**config.mk**
```make
export PLATFORM = ihp-sg13g2
export DESIGN_NAME = ame_num_sched
export DESIGN_NICKNAME = d
export VERILOG_FILES = /design/src/rtl/ame_pkg.sv /design/src/rtl/ame_rr_arbiter.sv /design/src/rtl/ame_num_sched.sv
export SDC_FILE = /design/constraint.sdc
export NUM_CORES = 1
export LEC_CHECK = 0
export ABC_AREA = 1
export CORE_AREA = 20 20 469 472
export DETAILED_ROUTE_END_ITERATION = 8
export DIE_AREA = 0 0 489 492
export DONT_BUFFER_PORTS = 1
export SLEW_MARGIN = 20
export SYNTH_ARGS = -nofsm -noshare
export SYNTH_HDL_FRONTEND = slang
export SYNTH_SLANG_ARGS = --single-unit
```
**constraint.sdc**
```tcl
create_clock -name clk_i -period 5.4 [get_ports clk_i]
set_clock_uncertainty 0.2 [all_clocks]
set_input_delay 0.54 -clock clk_i [delete_from_list [all_inputs] [get_ports clk_i]]
set_output_delay 0.54 -clock clk_i [all_outputs]
set_load 0.05 [all_outputs]
```
**src/rtl/ame_pkg.sv**
```systemverilog
// Shared types and constants for the numerator scheduler.
package ame_pkg;

    localparam int unsigned AME_COMP_DATA_BITS = 64;
    localparam int unsigned AME_NUM_OPS        = 4;

    typedef enum logic [1:0] {
        ST_IDLE,
        ST_ISSUE,
        ST_WAIT,
        ST_RESP
    } ame_sched_state_t;

endpackage

```
**src/rtl/ame_rr_arbiter.sv**
```systemverilog
// Combinational round-robin pick: first active request at or after ptr_i, cyclically.
module ame_rr_arbiter #(
    parameter  int unsigned REQ_NUM = 4,
    localparam int unsigned IDX_W   = $clog2(REQ_NUM)
) (
    input  logic [REQ_NUM-1:0] req_i,
    input  logic [IDX_W-1:0]   ptr_i,
    output logic [REQ_NUM-1:0] gnt_o,
    output logic [IDX_W-1:0]   idx_o,
    output logic               vld_o
);

    int unsigned cand;

    always_comb begin
        gnt_o = '0;
        idx_o = '0;
        vld_o = 1'b0;
        cand  = 0;
        for (int unsigned i = 0; i < REQ_NUM; i++) begin
            cand = (32'(ptr_i) + i) % REQ_NUM;
            if (!vld_o && req_i[IDX_W'(cand)]) begin
                vld_o               = 1'b1;
                idx_o               = IDX_W'(cand);
                gnt_o[IDX_W'(cand)] = 1'b1;
            end
        end
    end

endmodule

```
**src/rtl/ame_num_sched.sv**
```systemverilog
// Arbitrates requesters onto one shared M*D-L*C unit, one transaction at a time,
// with a bounded wait for the unit and a per-owner one-hot response.
module ame_num_sched
    import ame_pkg::*;
#(
    parameter int unsigned COMP_DATA_BITS = AME_COMP_DATA_BITS,
    parameter int unsigned REQ_NUM        = 4,
    parameter int unsigned TIMEOUT        = 15
) (
    input  logic                                              clk_i,
    input  logic                                              rst_i,
    input  logic [REQ_NUM-1:0]                                req_valid_i,
    output logic [REQ_NUM-1:0]                                req_ready_o,
    input  logic [REQ_NUM-1:0][AME_NUM_OPS-1:0][COMP_DATA_BITS-1:0] req_data_i,
    output logic [REQ_NUM-1:0]                                rsp_valid_o,
    input  logic                                              rsp_ready_i,
    output logic [COMP_DATA_BITS-1:0]                         rsp_data_o,
    output logic                                              rsp_err_o,
    output logic                                              comp_init_o,
    output logic [AME_NUM_OPS-1:0][COMP_DATA_BITS-1:0]        comp_data_o,
    input  logic                                              comp_done_i,
    input  logic [COMP_DATA_BITS-1:0]                         comp_data_i
);

    localparam int unsigned IDX_W = $clog2(REQ_NUM);
    localparam int unsigned CNT_W = $clog2(TIMEOUT + 1);

    ame_sched_state_t                           state_q, state_d;
    logic [IDX_W-1:0]                           owner_q, owner_d;
    logic [IDX_W-1:0]                           rr_ptr_q, rr_ptr_d;
    logic [CNT_W-1:0]                           cnt_q, cnt_d;
    logic                                       comp_init_q, comp_init_d;
    logic [AME_NUM_OPS-1:0][COMP_DATA_BITS-1:0] comp_data_q, comp_data_d;
    logic [REQ_NUM-1:0]                         rsp_valid_q, rsp_valid_d;
    logic [COMP_DATA_BITS-1:0]                  rsp_data_q, rsp_data_d;
    logic                                       rsp_err_q, rsp_err_d;

    logic [REQ_NUM-1:0] arb_gnt;
    logic [IDX_W-1:0]   arb_idx;
    logic               arb_vld;
    logic [REQ_NUM-1:0] owner_oh;

    ame_rr_arbiter #(.REQ_NUM(REQ_NUM)) u_arb (
        .req_i (req_valid_i),
        .ptr_i (rr_ptr_q),
        .gnt_o (arb_gnt),
        .idx_o (arb_idx),
        .vld_o (arb_vld)
    );

    assign owner_oh    = REQ_NUM'(1) << owner_q;
    assign req_ready_o = (state_q == ST_IDLE && !rst_i) ? arb_gnt : '0;

    // Next-state and datapath; done is only honoured in WAIT and beats the timeout.
    always_comb begin
        state_d     = state_q;
        owner_d     = owner_q;
        rr_ptr_d    = rr_ptr_q;
        cnt_d       = cnt_q;
        comp_data_d = comp_data_q;
        rsp_data_d  = rsp_data_q;
        rsp_err_d   = rsp_err_q;
        comp_init_d = 1'b0;
        rsp_valid_d = '0;
        case (state_q)
            ST_IDLE: begin
                if (arb_vld) begin
                    owner_d     = arb_idx;
                    comp_data_d = req_data_i[arb_idx];
                    rr_ptr_d    = (arb_idx == IDX_W'(REQ_NUM - 1)) ? '0 : arb_idx + IDX_W'(1);
                    comp_init_d = 1'b1;
                    state_d     = ST_ISSUE;
                end
            end
            ST_ISSUE: begin
                cnt_d   = '0;
                state_d = ST_WAIT;
            end
            ST_WAIT: begin
                if (comp_done_i) begin
                    rsp_data_d  = comp_data_i;
                    rsp_err_d   = 1'b0;
                    rsp_valid_d = owner_oh;
                    state_d     = ST_RESP;
                end else if (cnt_q == CNT_W'(TIMEOUT - 1)) begin
                    rsp_data_d  = '0;
                    rsp_err_d   = 1'b1;
                    rsp_valid_d = owner_oh;
                    state_d     = ST_RESP;
                end else begin
                    cnt_d = cnt_q + CNT_W'(1);
                end
            end
            ST_RESP: begin
                if (rsp_ready_i) begin
                    state_d = ST_IDLE;
                end else begin
                    rsp_valid_d = rsp_valid_q;
                end
            end
            default: state_d = ST_IDLE;
        endcase
    end

    always_ff @(posedge clk_i) begin
        if (rst_i) begin
            state_q     <= ST_IDLE;
            owner_q     <= '0;
            rr_ptr_q    <= '0;
            cnt_q       <= '0;
            comp_init_q <= 1'b0;
            comp_data_q <= '0;
            rsp_valid_q <= '0;
            rsp_data_q  <= '0;
            rsp_err_q   <= 1'b0;
        end else begin
            state_q     <= state_d;
            owner_q     <= owner_d;
            rr_ptr_q    <= rr_ptr_d;
            cnt_q       <= cnt_d;
            comp_init_q <= comp_init_d;
            comp_data_q <= comp_data_d;
            rsp_valid_q <= rsp_valid_d;
            rsp_data_q  <= rsp_data_d;
            rsp_err_q   <= rsp_err_d;
        end
    end

    assign comp_init_o = comp_init_q;
    assign comp_data_o = comp_data_q;
    assign rsp_valid_o = rsp_valid_q;
    assign rsp_data_o  = rsp_data_q;
    assign rsp_err_o   = rsp_err_q;

endmodule
```
==> Word-level counts from Yosys, hierarchy flattened <==
Index checks and enable logic that the tools add are counted.
{ "op_classes": {"addsub": 5, "n_lt_le_gt_ge": 9, "eq_ne": 10, "shifts": 1, "mux": 49, "bitwise": 4, "n_reduce_logical": 20} }
{ "op_table": {"columns": ["op", "n"], "rows": [
  ["$bmux 256 s2", 1],
  ["$mux 256", 1],
  ["$mux 64", 2],
  ["$mux 4", 10],
  ["$mux 2", 9],
  ["$pmux 4 s2", 2],
  ["$lt 2x3->1 const B", 5],
  ["$mux 1", 15],
  ["$or 4x4->4", 3],
  ["$bmux 1 s2", 4],
  ["$demux 1 s2", 4],
  ["$ge 2x1->1 const B", 4],
  ["$logic_and 1x1->1", 8],
  ["$ne 2x2->1 const B", 4],
  ["$pmux 2 s4", 1],
  ["$eq 2x2->1 const B", 3],
  ["$reduce_and 3->1", 2],
  ["$add 2x1->2 const B", 2],
  ["$add 2x2->2 const B", 2],
  ["$add 4x1->4 const B", 1],
  ["$eq 4x4->1 const B", 1],
  ["$logic_not 1->1", 4],
  ["$reduce_and 2->1", 2],
  ["$reduce_bool 2->1", 2],
  ["other kinds (6)", 6]
]} }
{ "word_totals": {"register_bits": 336, "in_bits": 1096, "output_inout_bits": 330, "word_cells": 110} }

==> Logic depth before layout (Yosys ltp) <==
Gate-level depths: netlist of run 1.
{ "logic_depth": {"depth_word": 14, "mapped_depth": 19, "mapped_depth_nobuf": 14} }

==> By module <==
From an unflattened synthesis of run 1, not the netlist that was laid out.
{ "unflattened": {"hier_cells": 3150, "area_unflattened_um2": 42462.6} }
{ "by_module_without_submodules": {"columns": ["module", "instances", "cells_each", "area_each_um2", "seq_area_each_um2"], "rows": [
  ["ame_num_sched", 1, 3060, 41580.8, 16460.2],
  ["ame_rr_arbiter", 1, 90, 881.8, 0.0]
]} }

==> Least setup slack after synthesis of run 1 <==
OpenSTA, ideal clock, no wires.
{ "synth_path": {"path_type": "input to output", "startpoint": "input req_valid_i[0]", "endpoint": "output req_ready_o[3]", "arrival_ps": 1913, "required_time_ps": 4660, "setup_slack_ps": 2747, "stages": 14, "cell_sequence": "inv_1 > nor2_1 > nor2_1 > nand2_1 > nor2_1 > nand2_2 > nand3_1 > buf_8 > nand2_2 > buf_8 > buf_16 > buf_16 > buf_8 > nor3_1"} }
{ "synth_between": {"elab_chain_cells": 13} }
{ "synth_rtl": {"columns": ["element", "line_no", "source"], "rows": [
  ["start, declared", "ame_num_sched.sv:12", "input logic [REQ_NUM-1:0] req_valid_i,"],
  ["$bmux 1 s2", "ame_rr_arbiter.sv:22", "if (!vld_o && req_i[IDX_W'(cand)]) begin"],
  ["$mux 1 (not written as such)", "ame_rr_arbiter.sv:22", null],
  ["$mux 1", "ame_rr_arbiter.sv:22", null],
  ["$logic_not 1->1", "ame_rr_arbiter.sv:22", null],
  ["$logic_and 1x1->1", "ame_rr_arbiter.sv:22", null],
  ["$mux 1", "ame_rr_arbiter.sv:22", null],
  ["$logic_not 1->1", "ame_rr_arbiter.sv:22", null],
  ["$logic_and 1x1->1", "ame_rr_arbiter.sv:22", null],
  ["$mux 1", "ame_rr_arbiter.sv:22", null],
  ["$logic_not 1->1", "ame_rr_arbiter.sv:22", null],
  ["$logic_and 1x1->1", "ame_rr_arbiter.sv:22", null],
  ["$mux 4 *", "ame_rr_arbiter.sv:22", null],
  ["$mux 4 *", "ame_num_sched.sv:52", "assign req_ready_o = (state_q == ST_IDLE && !rst_i) ? arb_gnt : '0;"],
  ["end, declared", "ame_num_sched.sv:13", "output logic [REQ_NUM-1:0] req_ready_o,"]
]} }
Every way passes the cells marked *; elsewhere a longest branch is shown, timed or not. The select of a mux whose other input is x is not followed.

==> Worst setup path after layout of run 1 <==
{ "layout_path": {"startpoint": "register rr_ptr_q[0]", "endpoint": "register comp_data_q, in the netlist comp_data_o[172]"} }
{ "layout_between": {"elab_chain_cells": 14} }
{ "layout_rtl": {"columns": ["element", "line_no", "source"], "rows": [
  ["start, declared", "ame_num_sched.sv:30", "logic [IDX_W-1:0] rr_ptr_q, rr_ptr_d;"],
  ["start signal, assigned", "ame_num_sched.sv:119", "rr_ptr_q <= rr_ptr_d;"],
  ["parallel branches: the longest is 14 deep, another holds $add 2x1->2", null, null],
  ["end signal, assigned", "ame_num_sched.sv:122", "comp_data_q <= comp_data_d;"],
  ["end, declared", "ame_num_sched.sv:33", "logic [AME_NUM_OPS-1:0][COMP_DATA_BITS-1:0] comp_data_q, comp_data_d;"]
]} }
Several ways; the timed one is not identified. The select of a mux whose other input is x is not followed.
A chain may end at the register's enable or synchronous reset.

==> metrics.md, run 1 <==
| Metric | Value |
|---|---|
| Clock Tree Buf Depth | `3` |
| Dpl ws | `1.75 ns` |
| Top Family by Delay on Critical Path | `buffers and inverters` |
| Hold-fix buffers, CTS | `0` |
| IO Pins | `1426` |
| CP startpoint kind | `register` |
| Number of fill cells in the layout | `about 14000` |
| H-tree Lvls | `3` |
| Worst skew pair latency | `0.30 ns` |
| Slew HR | `69.8%` |
| Synth cell types | `26` |
| HP Start | `rst_i` |
| Pwr/cell area | `345 nW/um^2` |
| Critical path class | `reg2reg` |
| Post-synthesis cell area | `~46000 sq um` |
| Flop2flop setup slack | `1.69 ns` |
| Die width | `between 400 and 500 microns` |
| CTS Buf Count | `52` |
| Synth Warn # | `1` |
| Register area share after synthesis | `a little over a third` |
| Synth area leaders | `dfrbpq_1 (36%), nand2_1 (16%), nand3_1 (15%)` |
| First-pass GRT wire length | `280000 microns` |
| DR DRC count | `0` |
| Hold slack | `0.102 ns` |
| Setup WS post-layout | `1.69 ns` |
| Leakage power | `9.51 uW` |
| Most frequent cells in the layout | `nand2_1 (1027), nand3_1 (773), buf_1 (443), dfrbpq_1 (336), tiehi (336)` |
| Via/cell ratio | `6.48` |
| Tmin final | `between 3 and 4 ns` |
| Setup Buffers After CTS | `0` |
| Clk root buf | `buf_16` |
| Total Wirelength | `220000 microns` |
| Most used cell, CP | `buf_1` |
| Number of global-route vias before repair | `about 26000` |
| FF+latch area | `16500 sq um` |
| FF-to-FF path depth | `20` |
| Final Hold Fails | `0` |
| Worst path required time | `5.37 ns` |
| Worst slew pin tran | `between 0.7 and 0.8 ns` |
| Post-DRT Antenna Nets | `0` |
| Top cell type's share of synthesized area | `about 36%` |
| Initial Utilization | `approximately 23%` |
| Antenna violations before repair | `40` |
| GRT Util Overall | `between 10% and 20%` |
| CP Cell Sequence | `buf_1 -> buf_1 -> inv_4 -> buf_1 -> nand2_1 -> nand2_1 -> nand2_1 -> nand3_1 -> nand3_1 -> nand2_2 -> buf_1 -> buf_1 -> buf_1 -> buf_1 -> buf_1 -> buf_1 -> nand2_1 -> nand3_1 -> nand2_1 -> a21oi_1` |
| Critical path fanouts, max | `8` |
| Tapcell Cnt | `0` |
| Max Transition Viols Final | `0` |
| Critical Path Max Stage Delay | `0.34 ns` |
| Via count | `27547` |
| Buf/Inv on CP | `10` |
| Kind of end point of the critical path | `register` |
| CTS tree | `built` |
| Data arrival time of the worst path | `between 3 and 4 ns` |
| Setup violations, final | `0` |
| Highest clock rate | `270 MHz` |
| Worst path slowest cell | `nand2_2` |
| Synth-to-layout area growth | `9.95%` |
| Core area | `200000 sq um` |
| Gate Count Post-Synth | `~3700` |
| Reg2reg start | `rr_ptr_q[0]$_SDFFE_PP0P_` |
| Rows | `118` |
| Hold Path Depth | `1` |
| # port buffers | `0` |
| # nets final | `5332` |
| Max Cap Viol | `0` |
| DIE AREA | `241000 sq um` |
| Cell taking the most area after synthesis | `dfrbpq_1` |
| Drt wl/cell | `51.8 microns` |
| Fraction of layout instances using a drive strength above 1 | `1.91%` |
| DRT Pass-1 Iters | `5` |
| CTS resizes | `0` |
| Flops & latches, synth | `336` |
| Final period util | `68.6%` |
| RSZ-0062 raised after global routing | `no` |
| R2R Path End | `comp_data_o[172]$_SDFFE_PP0P_` |
| Pins over their fanout limit | `0` |
| Min-delay worst type | `in2reg` |
| Sum of negative setup slack | `0 ns` |
| Routability-driven placement congestion ratio | `0.793` |
| Area of the multi-input gates | `approximately 24000 sq um` |
| Commonest non-fill, non-tap cell in the layout | `nand2_1` |
| Status | `completed` |
| CTS Sinks | `between 300 and 400` |
| Overflow after GRT | `0` |
| Initial drt markers | `2582` |
| Avg Cell Area, Syn | `12.3 sq um` |
| Clk pin slew, worst setup/hold paths | `0.03 ns` |
| Worst min-delay path endpoint | `rsp_data_o[0]$_SDFFE_PP0P_` |
| Post-DP HPWL | `198000 microns` |
| Die H | `492 microns` |
| Worst vdd ir | `between 6 and 7 mV` |
| Largest net degree at the start of global routing | `76` |
==> power breakdown <==
group | switching [uW] | internal (uW)
clock | 866 | 1560
combinational | 5620 | 2650
sequential | 1930 | 4610
total | 8420 | 8820
==> cells in the mapped netlist <==
library cell  count
dfrbpq_1        336
buf_1           132
nor2b_1         286
inv_4             1
a22oi_1          68
nand3b_1         40
nor2_1          124
a21oi_1         181
xnor2_1           1
nand3_1         773
inv_1           229
nand2_2           5
nand4_1           1
o21ai_1          55
nand2_1        1027
buf_8            68
and3_1            1
nand2b_1        251
buf_16            4
nor3_1            6
inv_2             4
buf_2            88
nor2_2            7
tiehi             1
nor4_1            1
buf_4            24
==> registers in the layout, summed over array words and instances, names as in the netlist <==
signal       count
owner_q          2
rr_ptr_q         2
rsp_err_o        1
rsp_valid_o      4
state_q          2
comp_data_o    256
comp_init_o      1
cnt_q            4
rsp_data_o      64
==> routing by layer <==
layer | wire, microns | up-vias | part of all wire, % | global-route usage (%)
Metal4 | 15300 | 132 | 6.9 | 1.21
Metal3 | 103000 | 1522 | 47 | 19.1
Metal5 | 1190 | - | 0.54 | 0
Metal1 | - | 12932 | - | -
Metal2 | 101000 | 12961 | 46 | 25.2
==> how the worst max path moves through the flow <==
stage / end / slack (ns) / from / cells after the start
6_report: comp_data_o[172]$_SDFFE_PP0P_ / 1.69 / rr_ptr_q[0]$_SDFFE_PP0P_ / 20
5_1_grt: comp_data_o[118]$_SDFFE_PP0P_ / 1.41 / rr_ptr_q[0]$_SDFFE_PP0P_ / 23
4_1_cts: comp_data_o[140]$_SDFFE_PP0P_ / 1.72 / rr_ptr_q[0]$_SDFFE_PP0P_ / 20
3_5_place_dp: comp_data_o[85]$_SDFFE_PP0P_ / 1.75 / rr_ptr_q[0]$_SDFFE_PP0P_ / 20
3_3_place_gp: comp_data_o[203]$_SDFFE_PP0P_ / 1.68 / rr_ptr_q[0]$_SDFFE_PP0P_ / 17
2_1_floorplan: req_ready_o[3] / 2.75 / req_valid_i[0] / 14
==> logic make-up (layout without fill, tap and decap cells) <==
| group | after synthesis | after routing | synth area share, % |
|---|---|---|---|
| AND/OR/NAND/NOR | 2522 | 2522 | 46.1 |
| buffers and inverters | 550 | 743 | 11.4 |
| flip-flops | 336 | 336 | 36.2 |
| AO/OA/AOI/OAI | 304 | 304 | 6.33 |
| other | 1 | 346 | 0.0159 |
| XOR/XNOR | 1 | 1 | 0.0319 |
==> final cells by class <==
| type | count | area share (%) |
|---|---|---|
| multi-input combinational | 2827 | 47.7 |
| sequential | 336 | 32.9 |
| timing repair buffer | 449 | 6.57 |
| clock buffer | 58 | 5.26 |
| tie | 336 | 4.87 |
| inverter | 234 | 2.57 |
| antenna | 10 | 0.109 |
| clock inverter | 2 | 0.0218 |
==> metrics by stage <==
| step | total power, uW | util, % | instance area, sq um | instances |
|---|---|---|---|---|
| after floorplan | 12600 | - | 47900 | 4049 |
| after global placement | 14600 | 23.6 | 47300 | 4182 |
| after detailed placement | 14700 | 23.6 | 47300 | 4182 |
| after CTS | 17200 | 25.0 | 50000 | 4242 |
| after global routing | 18300 | 25.0 | 50000 | 4252 |
| final | 17300 | 25.0 | 50000 | 4252 |
No activity file was read; power rests on OpenSTA's default activity.
==> run 2: changes to the inputs <==
- CORE_AREA: 20 20 469 472 -> 20 20 467 470
- DIE_AREA: 0 0 489 492 -> 0 0 487 490
- clock period: 5.4 -> 3.1 ns (I/O delays scaled with it)
==> metrics.md, run 2 (synthesis gave the netlist of run 1 again) <==
| Metric | Value |
|---|---|
| Most frequent cells in the layout | `nand2_1 (1027), nand3_1 (773), buf_1 (450), dlygate4sd3_1 (419)` |
| Tmin final | `around 3 ns` |
| Largest net degree at the start of global routing | `74` |
| Die H | `490 microns` |
| Clk root buf | `buf_16` |
| Kind of end point of the critical path | `register` |
| Pins over their fanout limit | `0` |
| Highest clock rate | `~340 MHz` |
| CTS Buf Count | `51` |
| Worst path required time | `slightly above 3 ns` |
| Worst skew pair latency | `0.30 ns` |
| Initial Utilization | `a little under a quarter` |
| Critical path fanouts, max | `8` |
| Placed Cells incl. Taps | `~4200` |
| Rows | `118` |
| Power Total | `33100 uW` |
| Post-Place Cell Area | `48100 sq um` |
| Clock Tree Buf Depth | `3` |
| Number of global-route vias before repair | `28563` |
| Clk pin slew, worst setup/hold paths | `~0.03 ns` |
| Switching Fraction | `a little under half` |
| GRT Util Overall | `11.9%` |
| DRT Pass-1 Iters | `7` |
| FF+latch area | `16500 sq um` |
| HP Start | `req_data_i[511]` |
| Sequential share of power | `34.4%` |
| First-pass GRT wire length | `just under 300000 microns` |
| Final Hold Fails | `0` |
| Clk pwr share | `12.6%` |
| Leakage power | `9.15 uW` |
| Post-DP HPWL | `197000 microns` |
| Sw Pwr | `15200 uW` |
| Status | `completed` |
| Post-DRT Antenna Nets | `0` |
| Pwr/cell area | `572 nW/um^2` |
| Antenna violations before repair | `57` |
| Routability-driven placement congestion ratio | `0.746` |
| Area of the multi-input gates | `~24000 sq um` |
| H-tree Lvls | `3` |
| Via count | `30773` |
| # nets final | `5823` |
| Dpl ws | `0.337 ns` |
| Tapcell Cnt | `0` |
| Post-route insts no fill | `4751` |
| Number of fill cells in the layout | `13511` |
| DR DRC count | `0` |
| Initial drt markers | `3303` |
| Data arrival time of the worst path | `2.92 ns` |
| Reg2reg start | `rr_ptr_q[0]$_SDFFE_PP0P_` |
| Commonest non-fill, non-tap cell in the layout | `nand2_1` |
| Max reg flops | `256` |
| Drt wl/cell | `~50 microns` |
| Setup violations, final | `0` |
| Slew HR | `84.8%` |
| DIE AREA | `239000 sq um` |
| CP startpoint kind | `register` |
| CTS Sinks | `336` |
| Setup WS post-layout | `0.157 ns` |
| Critical path class | `reg2reg` |
| Max Cap Viol | `0` |
| # port buffers | `0` |
| IO Pins | `1426` |
| CTS tree | `built` |
| Core area | `199000 sq um` |
| Min-delay worst type | `in2reg` |
| Total Wirelength | `232000 microns` |
| Synth-to-layout area growth | `27.0%` |
| Final period util | `94.9%` |
| Worst vdd ir | `18.6 mV` |
| Cell internal pwr | `17800 uW` |
| Overflow after GRT | `0` |
| Final Cell Area | `57800 sq um` |
| CP startpoint | `rr_ptr_q[0]$_SDFFE_PP0P_` |
| Worst slew pin tran | `0.381 ns` |
| Combinational power share | `52.9%` |
| Die width | `487 microns` |
| Max Transition Viols Final | `0` |
| Via/cell ratio | `6.48` |
| Fraction of layout instances using a drive strength above 1 | `under 10%` |
-- run 2: changes by cell type in the layout (fill, tap and decap cells not counted), moves of 2 or more --
cell / change
dlygate4sd3_1: +419
buf_2: +45
buf_8: +12
antennanp: +10
buf_4: +8
buf_1: +7
inv_1: -2
-- run 2: power by group through the flow --
stage	sequential, uW	clock (uW)	combinational (uW)
final	11400	4170	17500
after global routing	11500	4360	19000
after CTS	11400	4180	16800
after detailed placement	11400	0	14600
after global placement	11400	0	14400
after floorplan	10700	0	11200
-- run 2: area by class of cell --
class / count / area share [%]
tie: 336 / 4.22
timing repair buffer: 941 / 19.1
inverter: 234 / 2.23
multi-input combinational: 2827 / 41.3
sequential: 336 / 28.5
antenna: 20 / 0.188
clock buffer: 57 / 4.47
-- run 2: path summary, 6_finish.rpt --
path | to | slack [ns] | cells past startpoint
max reg2reg | comp_data_o[76]$_SDFFE_PP0P_ | 0.16 | 18
min reg2reg | cnt_q[1]$_SDFFE_PP0P_ | 0.10 | 2
max | comp_data_o[76]$_SDFFE_PP0P_ | 0.16 | 18
min | comp_data_o[255]$_SDFFE_PP0P_ | 0.07 | 4
-- run 2: critical path, stage by stage (launching register included) --
cell and delay (ns):
dfrbpq_1 0.24, buf_1 0.17, nand2_1 0.08, nand2_1 0.09
nor2_2 0.07, nor2_1 0.09, nand2_2 0.10, nand3_1 0.11
buf_8 0.10, buf_4 0.14, buf_2 0.17, buf_1 0.17
buf_2 0.16, buf_1 0.18, nand3_1 0.13, nand3_1 0.06
dlygate4sd3_1 0.37, nand2_1 0.10, a21oi_1 0.08
-- run 2: per-layer routing --
metal   vias to the layer above  routed length, microns  track usage [%]
Metal1                    13931                       -                -
Metal2                    14471                  105000             27.3
Metal3                     2160                  103000             19.3
Metal4                      211                   20800             1.81
Metal5                        -                    2920            0.208
-- run 2: timing repair --
action	in CTS	in global routing
setup endpoints to repair	0	108
hold buffers	419	0
gates resized for setup	0	11
hold endpoints to repair	224	0
setup buffers	0	4
-- run 2: stage by stage --
stage	utilization (%)	hold slack, ns	setup TNS [ns]
finish	29.0	0.0653	0
global route	29.0	0.00237	-0.000544
CTS	28.9	0.000219	0
detailed placement	24.1	0.0913	0
global placement	24.1	0.0907	0
floorplan	-	0.0748	0
==> run 3: changes to the inputs <==
- CORE_AREA: 20 20 467 470 -> 25 25 459 462
- DIE_AREA: 0 0 487 490 -> 0 0 484 487
==> metrics.md, run 3 (synthesis gave the netlist of run 1 again) <==
| Metric | Value |
|---|---|
| Pins over their fanout limit | `0` |
| Post-DP HPWL | `between 150000 and 200000 microns` |
| Clock Tree Buf Depth | `3` |
| Hold slack | `0.0761 ns` |
| Largest net degree at the start of global routing | `74` |
| # nets final | `5787` |
| Setup violations, final | `0` |
| Clk root buf | `buf_16` |
| CP startpoint kind | `register` |
| CTS Sinks | `336` |
| Status | `completed` |
| DIE AREA | `236000 sq um` |
| Final Hold Fails | `0` |
| Final period util | `between 90% and 100%` |
| Min-delay worst type | `in2reg` |
| Via/cell ratio | `6.55` |
| Synth-to-layout area growth | `26.1%` |
| RSZ-0062 raised after global routing | `no` |
| H-tree Lvls | `3` |
| CTS Buf Count | `51` |
| Tmin final | `2.91 ns` |
| Pwr/cell area | `562 nW/um^2` |
| Rows | `115` |
| Total Wirelength | `234000 microns` |
| Overflow after GRT | `0` |
| Critical path class | `reg2reg` |
| Most frequent cells in the layout | `nand2_1 (1027), nand3_1 (773), buf_1 (420), dlygate4sd3_1 (412), tiehi (336)` |
| Clk pin slew, worst setup/hold paths | `0.03 ns` |
| Tapcell Cnt | `0` |
| Highest clock rate | `343 MHz` |
| Worst slew pin tran | `around 0.56 ns` |
| Sum of negative setup slack | `0 ns` |
| Routability-driven placement congestion ratio | `0.765` |
| # port buffers | `0` |
| CTS tree | `built` |
| Critical path fanouts, max | `8` |
| Initial Utilization | `around a quarter` |
| Antenna violations before repair | `53` |
| Data arrival time of the worst path | `2.88 ns` |
| First-pass GRT wire length | `300000 microns` |
| Post-DRT Antenna Nets | `0` |
| Slew HR | `77.6%` |
| Max Transition Viols Final | `0` |
| Worst skew pair latency | `0.30 ns` |
| Max Cap Viol | `0` |
| Die width | `roughly 480 microns` |
| GRT Util Overall | `12.2%` |
| Initial drt markers | `3558` |
| Die H | `487 microns` |
| Leakage power | `8.51 uW` |
| Kind of end point of the critical path | `register` |
| Worst vdd ir | `14.7 mV` |
| Number of global-route vias before repair | `28572` |
| Fraction of layout instances using a drive strength above 1 | `3.19%` |
| Commonest non-fill, non-tap cell in the layout | `nand2_1` |
| Max reg flops | `256` |
| Core area | `~190000 sq um` |
| IO Pins | `between 1000 and 1500` |
| Via count | `30858` |
| DRT Pass-1 Iters | `5` |
| DR DRC count | `0` |
| Fin util | `30.5%` |
| Drt wl/cell | `49.7 microns` |
| Worst path required time | `3.07 ns` |
==> run 3: layout make-up <==
cell class | count | area (sq um)
tie | 336 | 2440
inverter | 234 | 1290
sequential | 336 | 16500
clock buffer | 57 | 2590
antenna | 16 | 87.1
multi-input combinational | 2827 | 23900
timing repair buffer | 905 | 10600
fill | 12642 | 131000
==> run 3: worst max-delay path, stage by stage, from the launching register on <==
cell and delay [ns]:
dfrbpq_2 0.22, inv_4 0.04, buf_1 0.16, nand2_1 0.08, nand2_1 0.05, nand2_1 0.07, nor2_1 0.09, nand2_2 0.09
nand3_1 0.12, buf_1 0.12, buf_4 0.17, buf_1 0.21, buf_1 0.24, buf_1 0.19, nand3_1 0.15, nand3_1 0.07
dlygate4sd3_1 0.37, nand2_1 0.06, a21oi_1 0.06
==> run 3: metrics by stage <==
step,cell area (sq um),cells,setup slack (ns),power [uW]
2_1_floorplan,47900,4049,0.876,21900
3_3_place_gp,47700,4206,0.296,25500
3_5_place_dp,47700,4206,0.221,25700
4_1_cts,57000,4674,0.0142,31500
5_1_grt,57400,4711,0.0110,34100
6_report,57400,4711,0.187,32300
==> run 3: timing repair <==
action	CTS	global route
setup buffers	0	9
endpoints found under the hold margin	217	1
endpoints found under the setup margin	0	100
resized for setup	0	37
hold buffers	411	1
==> run 3: final timing paths <==
path                                               start                            end  slack (ns)  depth (start not counted)
worst min-delay path                     req_data_i[463]  comp_data_o[207]$_SDFFE_PP0P_        0.08                          4
worst max register to register  rr_ptr_q[0]$_SDFFE_PP0P_  comp_data_o[172]$_SDFFE_PP0P_        0.19                         18
worst max-delay path            rr_ptr_q[0]$_SDFFE_PP0P_  comp_data_o[172]$_SDFFE_PP0P_        0.19                         18
worst min register to register     cnt_q[1]$_SDFFE_PP0P_          cnt_q[1]$_SDFFE_PP0P_        0.11                          2
==> run 3: report_power, final <==
part           switching, uW  internal, uW
clock network           1480          2670
logic                  10200          6480
registers               3400          8030
total                  15100         17200
==> run 3: routing by layer <==
layer | routed length (microns) | vias up | part of all wire, % | GRT usage [%]
Metal5 | 2860 | - | 1.2 | 0.287
Metal1 | - | 13870 | - | -
Metal4 | 20300 | 293 | 8.7 | 1.70
Metal2 | 105000 | 14478 | 45 | 27.7
Metal3 | 106000 | 2217 | 45 | 20.1
